--- src/rtl/ped_crossing_if.sv ---
// Lamp buses from the traffic light FSM plus the pedestrian signal-head outputs.
interface ped_crossing_if;
  logic [1:0] R;
  logic [1:0] Y;
  logic [1:0] G;
  logic [1:0] ped_req;
  logic [1:0] walk;
  logic [1:0] dont_walk;
  logic [1:0] pending;
  logic [3:0] cnt0;
  logic [3:0] cnt1;
  logic       fault;

  modport master (
    output R, Y, G, ped_req,
    input  walk, dont_walk, pending, cnt0, cnt1, fault
  );

  modport slave (
    input  R, Y, G, ped_req,
    output walk, dont_walk, pending, cnt0, cnt1, fault
  );
endinterface

--- src/rtl/ped_crossing_ctrl.sv ---
// Pedestrian signal heads for two crossings, slaved to the traffic light lamp
// buses, with a sticky lamp-fault monitor that forces every crossing safe.
module ped_crossing_ctrl #(
  parameter int unsigned WALK_CYC  = 4,
  parameter int unsigned FLASH_CYC = 3,
  parameter int unsigned FLASH_DIV = 1
) (
  input  logic          clk,
  input  logic          reset,
  ped_crossing_if.slave bus
);
  localparam int unsigned NR = 2;
  localparam int unsigned CW = 4;
  localparam int unsigned DW = (FLASH_DIV > 1) ? $clog2(FLASH_DIV) : 1;

  typedef enum logic [1:0] {IDLE, WALK, FLASH} state_e;

  state_e        state_q [NR];
  state_e        state_d [NR];
  logic [CW-1:0] rem_q   [NR];
  logic [CW-1:0] rem_d   [NR];
  logic [CW-1:0] cnt_q   [NR];
  logic [CW-1:0] cnt_d   [NR];
  logic [DW-1:0] div_q   [NR];
  logic [DW-1:0] div_d   [NR];
  logic [NR-1:0] fl_q, fl_d;
  logic [NR-1:0] r_q, y_q, g_q, r_prev_q;
  logic [NR-1:0] pending_q, pending_d;
  logic [NR-1:0] walk_q, walk_d;
  logic [NR-1:0] dont_walk_q, dont_walk_d;
  logic [NR-1:0] onset;
  logic          vld_q;
  logic          fault_q, fault_d;
  logic          lamp_bad;

  assign onset = r_q & ~r_prev_q;

  // vld_q masks the all-zero lamp registers left behind by reset
  always_comb begin
    lamp_bad = (r_q == '0);
    for (int d = 0; d < NR; d++) begin
      if (!$onehot({r_q[d], y_q[d], g_q[d]})) lamp_bad = 1'b1;
    end
  end

  assign fault_d = fault_q | (vld_q & lamp_bad);

  always_comb begin
    pending_d   = pending_q | bus.ped_req;
    walk_d      = '0;
    dont_walk_d = '1;
    fl_d        = fl_q;
    for (int d = 0; d < NR; d++) begin
      state_d[d] = state_q[d];
      rem_d[d]   = rem_q[d];
      div_d[d]   = div_q[d];
      cnt_d[d]   = '0;
      case (state_q[d])
        IDLE: begin
          if (onset[d] && pending_q[d] && !fault_d) begin
            state_d[d]   = WALK;
            rem_d[d]     = CW'(WALK_CYC + FLASH_CYC);
            pending_d[d] = bus.ped_req[d];
          end
        end
        WALK: begin
          walk_d[d]      = 1'b1;
          dont_walk_d[d] = 1'b0;
          cnt_d[d]       = rem_q[d];
          rem_d[d]       = rem_q[d] - CW'(1);
          if (rem_q[d] == CW'(FLASH_CYC + 1)) begin
            state_d[d] = FLASH;
            fl_d[d]    = 1'b1;
            div_d[d]   = '0;
          end
        end
        FLASH: begin
          dont_walk_d[d] = fl_q[d];
          cnt_d[d]       = rem_q[d];
          rem_d[d]       = rem_q[d] - CW'(1);
          if (div_q[d] == DW'(FLASH_DIV - 1)) begin
            div_d[d] = '0;
            fl_d[d]  = ~fl_q[d];
          end else begin
            div_d[d] = div_q[d] + DW'(1);
          end
          if (rem_q[d] == CW'(1)) state_d[d] = IDLE;
        end
        default: state_d[d] = IDLE;
      endcase
      // Red ending early or a lamp fault overrides everything for this crossing
      if (fault_d || !r_q[d]) begin
        state_d[d]     = IDLE;
        walk_d[d]      = 1'b0;
        dont_walk_d[d] = 1'b1;
        cnt_d[d]       = '0;
      end
    end
  end

  always_ff @(posedge clk) begin
    if (!reset) begin
      for (int d = 0; d < NR; d++) begin
        state_q[d] <= IDLE;
        rem_q[d]   <= '0;
        cnt_q[d]   <= '0;
        div_q[d]   <= '0;
      end
      fl_q        <= '0;
      r_q         <= '0;
      y_q         <= '0;
      g_q         <= '0;
      r_prev_q    <= '0;
      vld_q       <= 1'b0;
      pending_q   <= '0;
      walk_q      <= '0;
      dont_walk_q <= '1;
      fault_q     <= 1'b0;
    end else begin
      for (int d = 0; d < NR; d++) begin
        state_q[d] <= state_d[d];
        rem_q[d]   <= rem_d[d];
        cnt_q[d]   <= cnt_d[d];
        div_q[d]   <= div_d[d];
      end
      fl_q        <= fl_d;
      r_q         <= bus.R;
      y_q         <= bus.Y;
      g_q         <= bus.G;
      r_prev_q    <= r_q;
      vld_q       <= 1'b1;
      pending_q   <= pending_d;
      walk_q      <= walk_d;
      dont_walk_q <= dont_walk_d;
      fault_q     <= fault_d;
    end
  end

  assign bus.walk      = walk_q;
  assign bus.dont_walk = dont_walk_q;
  assign bus.pending   = pending_q;
  assign bus.cnt0      = cnt_q[0];
  assign bus.cnt1      = cnt_q[1];
  assign bus.fault     = fault_q;
endmodule

--- src/flat_wrapper.sv ---
// flat-port wrapper written by rule: the top's interface ports become plain ports
module ped_crossing_ctrl_flat 
#(
  parameter int unsigned WALK_CYC  = 4,
  parameter int unsigned FLASH_CYC = 3,
  parameter int unsigned FLASH_DIV = 1
)
  (clk, reset, bus_R, bus_Y, bus_G, bus_ped_req, bus_walk, bus_dont_walk, bus_pending, bus_cnt0, bus_cnt1, bus_fault);
  ped_crossing_if bus_i ();
  input  logic clk;
  input  logic reset;
  input wire logic [$bits(bus_i.R)-1:0] bus_R;
  input wire logic [$bits(bus_i.Y)-1:0] bus_Y;
  input wire logic [$bits(bus_i.G)-1:0] bus_G;
  input wire logic [$bits(bus_i.ped_req)-1:0] bus_ped_req;
  output wire logic [$bits(bus_i.walk)-1:0] bus_walk;
  output wire logic [$bits(bus_i.dont_walk)-1:0] bus_dont_walk;
  output wire logic [$bits(bus_i.pending)-1:0] bus_pending;
  output wire logic [$bits(bus_i.cnt0)-1:0] bus_cnt0;
  output wire logic [$bits(bus_i.cnt1)-1:0] bus_cnt1;
  output wire logic [$bits(bus_i.fault)-1:0] bus_fault;
  assign bus_i.R = bus_R;
  assign bus_i.Y = bus_Y;
  assign bus_i.G = bus_G;
  assign bus_i.ped_req = bus_ped_req;
  assign bus_walk = bus_i.walk;
  assign bus_dont_walk = bus_i.dont_walk;
  assign bus_pending = bus_i.pending;
  assign bus_cnt0 = bus_i.cnt0;
  assign bus_cnt1 = bus_i.cnt1;
  assign bus_fault = bus_i.fault;
  ped_crossing_ctrl #(.WALK_CYC(WALK_CYC), .FLASH_CYC(FLASH_CYC), .FLASH_DIV(FLASH_DIV)) u_core (.clk(clk), .reset(reset), .bus(bus_i));
endmodule
--- config.mk ---
export PLATFORM = asap7
export DESIGN_NAME = ped_crossing_ctrl_flat
export DESIGN_NICKNAME = d
export VERILOG_FILES = /design/src/rtl/ped_crossing_if.sv /design/src/rtl/ped_crossing_ctrl.sv /design/src/flat_wrapper.sv
export SDC_FILE = /design/constraint.sdc
export NUM_CORES = 1
export LEC_CHECK = 0
export ABC_AREA = 1
export BUFFER_PORTS_ARGS = -buffer_cell BUFx2_ASAP7_75t_R
export CAP_MARGIN = 20
export CORE_AREA = 1.2 1.2 8.9 9.1
export CORNER = BC
export CTS_BUF_LIST = BUFx16f_ASAP7_75t_R
export CTS_CLUSTER_SIZE = 14
export DETAILED_ROUTE_END_ITERATION = 8
export DIE_AREA = 0 0 10.1 10.3
export PLACE_DENSITY = 0.63
export SLEW_MARGIN = 10
export SYNTH_ARGS = -nofsm -noshare
export SYNTH_HDL_FRONTEND = slang
export SYNTH_SLANG_ARGS = --single-unit
--- constraint.sdc ---
# times in ps, capacitances in fF
create_clock -name clk -period 350 [get_ports clk]
set_input_delay 35 -clock clk [delete_from_list [all_inputs] [get_ports clk]]
set_output_delay 35 -clock clk [all_outputs]
set_load 0.5 [all_outputs]
==> flow_metrics.tcl, run 1 <==
set metrics [dict create \
    grt_start_max_net_pins 15 \
    setup_violations 0 \
    synth_most_common_cell "INVx1" \
    wl_m2_um 148 \
    vias_per_cell 5.089 \
    syn_inst 205 \
    hold_path.class "primary input to flip-flop" \
    cts_resized 0 \
    fp.dieH_um 10.30 \
    clockBufferDepth 2 \
    p_per_area_nw_per_um2 13050 \
    crit_family "compound AO/OA/AOI/OAI gates" \
    cpMostUsedCell "AOI21x1" \
    crit_path_start_kind "flip-flop" \
    fmax_mhz 5039 \
    total_leakage_power_nw 19.66 \
    portBuffers 24 \
    clock_latency_ps 31 \
    h-tree-depth 2 \
    holdPathStages 2 \
    final_area_sq_um 30.84 \
    fin_crit_sh 0.5670 \
    start_util 0.4476 \
    synth_area_leaders "DFFHQNx1 43%, AND2x2 7.8%, AOI21x1 7.7%" \
    grt_util_all_layers 0.04428 \
    cts_setup_buffers 0 \
    drv_cap 0 \
    synth_flop_cell "DFFHQNx1" \
    cts_buffers 5 \
    power.total_mw 0.4023 \
    yosysTopAreaCell "DFFHQNx1" \
    grt_pass1_vias 1453 \
    m4_length_um 38 \
    cp_max_fo 10 \
    synth_cell_types 26 \
    dieWidth_um 10.10 \
    final_nets 245 \
    grt_pass1_wl_um 597 \
    worstRegToRegCells 7 \
    clkSinkCount 38 \
    netlist_area_sq_um 25.76 \
    drcViolationCount 0 \
    final_core_util 0.5357 \
    syn_area_per_cell_sq_um 0.1257 \
    dp_hpwl_um 289.3 \
    dieArea_sq_um 104.0 \
    drtIter0Drc 11 \
    wl_per_cell_um 1.199 \
    row_count 28 \
    crit_cells 7 \
    cp-end-kind "flip-flop" \
    status "finished, final reports clean" \
    arrival_ps 219 \
    ys_async_sr_fraction 0 \
    grt_overflow_total 0 \
    fin_tns_setup_ps 0 \
    routed_wl_um 350 \
    max_stage_delay_ps 49 \
    vdd_drop_max_v 0.004414 \
    synth_top_area_frac 0.4301 \
    tightest_slew_ps 73.61 \
    ios 25 \
    hold_viol_final 0 \
    final_antenna_net_count 0 \
    drtPass1Iterations 2 \
    n_antenna_cell 0 \
    critPathSlowestCell "DFFHQNx1" \
    holdCritStartpoint "bus_R[1]" \
    synth_nets 215 \
    max-slew-margin-rel 0.7700 \
    period_needed_ps 198.4 \
    r2r_start "u_core.r_q[1]" \
    ys_ff_latch 38 \
    core_sq_um 57.56 \
    critPathLaunch "u_core.r_q[1]" \
    crit_required_ps 371 \
    drive_above_1_share 0.3347 \
    place_congestion 0.5059 \
    top_layer "M5" \
    final_max_slew_viol_count 0 \
    postPlaceCellArea_sq_um 29.07 \
    synth.top_cells.by_count "40 x INVx1, 38 x DFFHQNx1, 23 x AND2x2" \
    skew_ps 2.180 \
    clkTransAtPathRegs_ps 8 \
    nFillCells 334 \
    yosys_warnings 1 \
    crit_buf_inv 1 \
    cts_hold_buf 0 \
    cts_tree "done" \
    rsz0062_at_grt "no" \
    ctsRootBufferMaster "BUFx16f" \
    m3_length_um 154 \
    path_class "flip-flop to flip-flop" \
    syn2layout_area_growth_pct 19.69 \
    vias 1486 \
    cp_cell_sequence "INVx4 -> XOR2x1 -> NAND3x1 -> AOI21x1 -> AOI21x1 -> AND2x2 -> NOR2x2" \
    synth_seq_area_share 0.4301 \
]
==> final timing paths <==
| check | endpoint | slack, ps |
|---|---|---|
| min | u_core.r_q[1] | 15 |
| max reg2reg | u_core.rem_q[0][1] | 152 |
| min reg2reg | u_core.bus.pending[0] | 48 |
| max | u_core.rem_q[0][1] | 152 |
==> worst register-to-register path, delay by kind of cell (launching register included) <==
family	cells	stage delay [ps]
AOI/OAI and AO/OA	2	62
xor gates and xnor gates	1	22
buffers and inverters	1	13
DFF	1	49
and+or+nand+nor	3	42
==> flip-flops by register name, summed over array words and instances, names as in the netlist <==
register and count:
u_core.r_q 2, u_core.g_q 2, u_core.state_q 4, u_core.bus.dont_walk 2, u_core.y_q 2, u_core.rem_q 8, u_core.vld_q 1, u_core.fl_q 2
u_core.r_prev_q 2, u_core.bus.fault 1, u_core.bus.pending 2, u_core.cnt_q 8, u_core.bus.walk 2
==> layout by cell type (no fill, tap or decap), types with 2 or more instances in the layout <==
cell type	n
AND2x2	23
AND2x4	4
AND3x1	5
AO21x1	9
AOI21x1	17
BUFx16f	5
BUFx2	24
DFFHQNx1	38
INVx1	41
INVx2	4
NAND2x1	19
NAND2x2	2
NOR2x1	15
NOR2x2	4
NOR3x1	2
OA211x2	4
OA21x2	4
OAI21x1	7
==> cell type report <==
class / instances / area, sq um / share of cell area
repair buffers: 24 / 1.750 / 0.05674
clock inverters: 3 / 0.1604 / 0.005201
inverters: 43 / 1.954 / 0.06336
multi-input cells: 123 / 12.66 / 0.4104
flip-flops and latches: 38 / 11.08 / 0.3593
well taps: 56 / 1.633 / 0.05296
clock buffers: 5 / 1.604 / 0.05201
==> power by group <==
part / internal, mW / switching [mW] / total [mW]
Clock: 0.132 / 0.0671 / 0.199
Sequential: 0.169 / 0.00368 / 0.172
Combinational: 0.0122 / 0.0182 / 0.0305
==> metrics by stage <==
| step | hold WS (ps) | std cells | setup slack, ps |
|---|---|---|---|
| after floorplan | 25.80 | 205 | 158.9 |
| after global placement | 47.61 | 284 | 151.2 |
| after detailed placement | 48.12 | 284 | 148.8 |
| after CTS | 15.12 | 292 | 150.7 |
| after global routing | 14.55 | 292 | 141.7 |
| final | 15.32 | 292 | 151.6 |
==> cells by family after synthesis <==
family / count (synthesis) / synth area share
buffers and inverters: 44 / 0.07866
AND/OR/NAND/NOR: 80 / 0.3050
flip-flops: 38 / 0.4301
XOR/XNOR: 2 / 0.01302
AO/OA/AOI/OAI: 41 / 0.1732
==> per-layer routing <==
layer | vias up | track usage
M1 | 688 | -
M2 | 737 | 0.09471
M3 | 52 | 0.08072
M4 | 9 | 0.02888
M5 | 0 | 0.01337
M6 | 0 | 0
M7 | - | 0
Power figures use the tool's default switching activity.
==> run 2: changes to the inputs <==
PLACE_DENSITY = 0.65   (was 0.63)
clock period = 170 ps   (was 350 ps; I/O delays follow)
==> run 2 against run 1 <==
The run now ends with setup timing unresolved. Worst setup slack lost 160 ps. Power grew 110%. Utilization grew 5.3 points. Sequential power grew 110%. Via count grew 11%. Final area grew 9.8%. Register-to-register slack lost 160 ps. Clock power grew 110%. Combinational power grew to 2.8 times the previous value. Largest cell class unchanged.
==> flow_metrics.tcl, run 2 (synthesis gave the netlist of run 1 again) <==
set metrics [dict create \
    clockBufferDepth 2 \
    grt_start_max_net_pins 14 \
    hold_viol_final 0 \
    place_ws_ps -10.19 \
    portBuffers 24 \
    core_sq_um 57.56 \
    final_max_slew_viol_count 0 \
    n_antenna_cell 0 \
    final_area_sq_um 33.87 \
    cp-end-kind "flip-flop" \
    start_util 0.4476 \
    syn2layout_area_growth_pct 31.46 \
    ctsRootBufferMaster "BUFx16f" \
    m3_length_um 170 \
    top_regs "u_core.cnt_q (8), u_core.rem_q (8), u_core.state_q (4)" \
    violations "setup timing" \
    clkTransAtPathRegs_ps 9 \
    crit_required_ps 191 \
    place_congestion 0.4994 \
    final_nets 279 \
    total_leakage_power_nw 22.82 \
    row_count 28 \
    setup_ws_ps -7.464 \
    clock_latency_ps 31 \
    max-slew-margin-rel 0.8705 \
    dp_hpwl_um 309 \
    final_antenna_net_count 0 \
    cts_buffers 5 \
    stdcell_count 326 \
    drive_above_1_share 0.4222 \
    m4_length_um 35 \
    dieWidth_um 10.10 \
    dp.cells 308 \
    period_needed_ps 177.5 \
    vias_per_cell 5.046 \
    hold_path.class "primary input to flip-flop" \
    p_per_area_nw_per_um2 25150 \
    vdd_drop_max_v 0.007491 \
    drv_cap 0 \
    grt_overflow_total 0 \
    ios 25 \
    tightest_slew_ps 41.44 \
    postPlaceCellArea_sq_um 31.29 \
    grt_util_all_layers 0.04714 \
    wl_m2_um 161 \
    clkSinkCount 38 \
    h-tree-depth 2 \
    arrival_ps 198 \
    setup_violations 12 \
    fin_tns_setup_ps -60.10 \
    wl_per_cell_um 1.160 \
    grt_pass1_wl_um 638 \
    skew_ps 2.359 \
    status "finished, violations left" \
    path_class "flip-flop to flip-flop" \
    critPathSlowestCell "DFFHQNx1" \
    vias 1645 \
    dieArea_sq_um 104.0 \
    routed_wl_um 378 \
    critPathLaunch "u_core.g_q[1]" \
    drtIter0Drc 18 \
    cp_cell_sequence "NAND2x2 -> XOR2x1 -> NAND3x1 -> AOI21x1 -> BUFx3 -> AND3x4 -> AND2x4" \
    max_stage_delay_ps 44 \
    drcViolationCount 0 \
    drtPass1Iterations 2 \
    hold_slack_ps 9.090 \
    final_common_cell "INVx1" \
    cts_tree "done" \
    fmax_mhz 5635 \
    fin_crit_sh 1.044 \
    most-common-layout-cells "41 x INVx1, 37 x DFFHQNx1, 32 x BUFx2" \
    r2r_start "u_core.g_q[1]" \
    holdCritStartpoint "bus_R[0]" \
    grt_pass1_vias 1604 \
    fp.dieH_um 10.30 \
    crit_path_start_kind "flip-flop" \
    cp_max_fo 5 \
    rsz0062_at_grt "yes" \
]
-- run 2: cell count changes in the layout (fill, tap and decap cells not counted), sizes merged --
cell  delta
BUF     +34
-- run 2: worst paths after layout --
path / endpoint / slack [ps] / depth (start not counted)
hold / removal: u_core.r_q[0] / 9 / 3
hold reg to reg: u_core.bus.pending[0] / 47 / 3
setup reg to reg: u_core.cnt_q[0][2] / -7 / 7
setup / recovery: u_core.cnt_q[0][2] / -7 / 7
-- run 2: final cells by class --
cell class / count / area, sq um
Inverter: 43 / 1.954
Clock inverter: 3 / 0.1604
Sequential cell: 38 / 11.10
Fill cell: 320 / 23.69
Clock buffer: 5 / 1.604
Multi-Input combinational cell: 123 / 12.76
Tap cell: 56 / 1.633
Timing Repair Buffer: 58 / 4.666
-- run 2: report_power, final --
part | switching (mW) | total (mW) | internal [mW]
sequential | 0.00631 | 0.354 | 0.347
combinational | 0.0432 | 0.0858 | 0.0425
clock | 0.140 | 0.412 | 0.272
total | 0.190 | 0.852 | 0.662
-- run 2: repair_timing --
| item | CTS | global route |
|---|---|---|
| setup buffers | 2 | 0 |
| gates resized for setup | 0 | 1 |
| hold buffers | 8 | 0 |
| endpoints found under the hold margin | 8 | 0 |
| endpoints found under the setup margin | 15 | 19 |
| pin swaps | 4 | 4 |
-- run 2: critical path: cells and delay by family (launching register included) --
family	cells	cell delay (ps)
buf+inv	1	20
compound gates	1	20
flops	1	44
xor+xnor	1	20
simple gates	4	62
-- run 2: stage by stage --
step,utilization,power [mW]
after global placement,0.5436,0.4398
after global routing,0.5884,0.8702
after detailed placement,0.5436,0.4404
final,0.5884,0.8519
after floorplan,-,0.4141
after CTS,0.5874,0.8560
-- run 2: per-layer routing --
metal,GRT usage,vias up,part of all wire
M7,0,-,0
M6,0,0,0
M5,0.01691,0,0.026
M4,0.02453,12,0.093
M3,0.08972,42,0.45
M2,0.09947,835,0.43
M1,-,756,-
==> run 3: changes to the inputs <==
GPL_TIMING_DRIVEN = 0   (was unset)
==> run 3 against run 2 <==
Power grew 0.20%. Hold slack lost 5.8 ps. Wire length grew 2.6%. Combinational power is essentially flat. Clock power is essentially flat. Critical endpoint is now u_core.cnt_q[0][3]. Utilization shrank 0.66 points. Cell count shrank 2.5%. Sequential share of layout area grew 0.46 points. Critical path type unchanged. Final area shrank 1.1%. Largest cell class unchanged. Clock-buffer cell count is the same. The flow still finishes with violations (setup timing). Register-to-register slack lost 4 ps. Sequential power is essentially flat.
==> flow_metrics.tcl, run 3 (synthesis gave the netlist of run 1 again) <==
set metrics [dict create \
    status "finished, violations left" \
    violations "setup timing" \
    portBuffers 24 \
    setup_ws_ps -11.45 \
    grtUsagem2 0.1023 \
    skew_ps 2.301 \
    wl_per_cell_um 1.220 \
    grt_pass1_wl_um 666 \
    critPathLaunch "u_core.r_q[0]" \
    final_common_cell "INVx1" \
    r2r_start "u_core.r_q[0]" \
    vdd_drop_max_v 0.007131 \
    final_antenna_net_count 0 \
    rsz0062_at_grt "yes" \
    ios 25 \
    fmax_mhz 5511 \
    final_nets 271 \
    drive_above_1_share 0.4351 \
    dp.cells 285 \
    clock_latency_ps 32 \
    critPathSlowestCell "DFFHQNx2" \
    arrival_ps 203 \
    p_comb_frac 0.101 \
    clockBufferDepth 2 \
    clkTransAtPathRegs_ps 8 \
    switchingPower_mw 0.1911 \
    most-common-layout-cells "39 x INVx1, 35 x DFFHQNx1, 34 x BUFx2" \
    hold_path.class "primary input to flip-flop" \
    routed_wl_um 388 \
    vias 1615 \
    ctsRootBufferMaster "BUFx16f" \
    cp-end-kind "flip-flop" \
    nFillCells 318 \
    fin_crit_sh 1.067 \
    max-slew-margin-rel 0.8715 \
    stdcell_count 318 \
    p_per_area_nw_per_um2 25490 \
    postPlaceCellArea_sq_um 29.26 \
    crit_required_ps 191 \
    place_ws_ps -32.98 \
    period_needed_ps 181.4 \
    internal-power_mw 0.6624 \
    grt_start_max_net_pins 12 \
    dieWidth_um 10.10 \
    dp_hpwl_um 283.8 \
    grt_overflow_total 0 \
    use_m3 0.09350 \
    hold_viol_final 0 \
    p_sw_frac 0.2239 \
    row_count 28 \
    grt_pass1_vias 1580 \
    register_area_sq_um 11.12 \
    tightest_slew_ps 41.14 \
    cts_tree "done" \
    multiInputGateArea_sq_um 12.99 \
    syn2layout_area_growth_pct 29.99 \
    pwr-share-seq 0.416 \
    crit_path_start_kind "flip-flop" \
    n_antenna_cell 0 \
    setup_violations 19 \
    power.total_mw 0.8536 \
    cp_cell_sequence "BUFx3 -> AOI21x1 -> NAND3x1 -> AOI21x1 -> BUFx3 -> AND3x4 -> AND2x4" \
    path_class "flip-flop to flip-flop" \
    core_sq_um 57.56 \
    fp.dieH_um 10.30 \
    top_regs "u_core.cnt_q (8), u_core.rem_q (8), u_core.state_q (4)" \
    cts_buffers 5 \
    start_util 0.4476 \
    use_m4 0.02571 \
    drv_cap 0 \
    max_stage_delay_ps 50 \
    final_max_slew_viol_count 0 \
    final_area_sq_um 33.49 \
    holdCritStartpoint "reset" \
    drtPass1Iterations 2 \
    total_leakage_power_nw 22.19 \
    busiest_layer "M2" \
    vias_per_cell 5.079 \
    clkSinkCount 38 \
    p_clk_frac 0.483 \
    hold_slack_ps 3.243 \
    dieArea_sq_um 104.0 \
    h-tree-depth 2 \
    place_congestion 0.4946 \
    cp_max_fo 5 \
    grt_util_all_layers 0.04959 \
    drtIter0Drc 11 \
    drcViolationCount 0 \
]
run 3: cell count changes in the layout (fill, tap and decap cells not counted), sizes merged:
cell / previous run / this run
BUF: 63 / 55
run 3: worst paths after layout:
| path | slack, ps | end | cells past startpoint |
|---|---|---|---|
| setup / recovery | -11 | u_core.cnt_q[0][3] | 7 |
| setup reg to reg | -11 | u_core.cnt_q[0][3] | 7 |
| hold / removal | 3 | u_core.vld_q | 2 |
| hold reg to reg | 48 | u_core.bus.pending[0] | 3 |
run 3: metal layers:
metal	wire length [um]	up-vias	part of all wire
M4	39	13	0.10
M6	0	0	0
M1	-	740	-
M5	13	0	0.034
M7	0	-	0
M2	152	806	0.39
M3	183	56	0.47
run 3: what timing repair did:
action,in CTS,in global routing
hold buffers,9,0
gates resized for setup,1,8
pin swaps,9,10
setup buffers,11,5
endpoints found under the setup margin,25,23
endpoints found under the hold margin,9,0
run 3: cell type report:
cell class / count / share of cell area
multi-input cells: 123 / 0.3879
well taps: 56 / 0.04876
flip-flops and latches: 38 / 0.3322
repair buffers: 49 / 0.1171
clock buffers: 5 / 0.04789
inverters: 43 / 0.05921
clock inverters: 3 / 0.004789
plain buffers: 1 / 0.002177
run 3: worst max-delay path, delay by kind of cell, from the launching register on:
kind	cells	cell delay (ps)
AOI/OAI and AO/OA	2	31
buffers and inverters	2	39
DFF	1	50
and+or+nand+nor	3	48
run 3: power groups by stage:
stage	registers, mW	logic [mW]	clock network (mW)
global route	0.355	0.0908	0.426
global placement	0.363	0.0635	0
finish	0.355	0.0861	0.412
detailed placement	0.363	0.0638	0
floorplan	0.362	0.0521	0
CTS	0.355	0.0831	0.417
run 3: per-stage QoR:
step	utilization	setup TNS, ps
after detailed placement	0.5084	-417.5
after CTS	0.5684	-109.8
final	0.5818	-105.5
after floorplan	-	-177.3
after global placement	0.5084	-426.4
after global routing	0.5818	-246.2
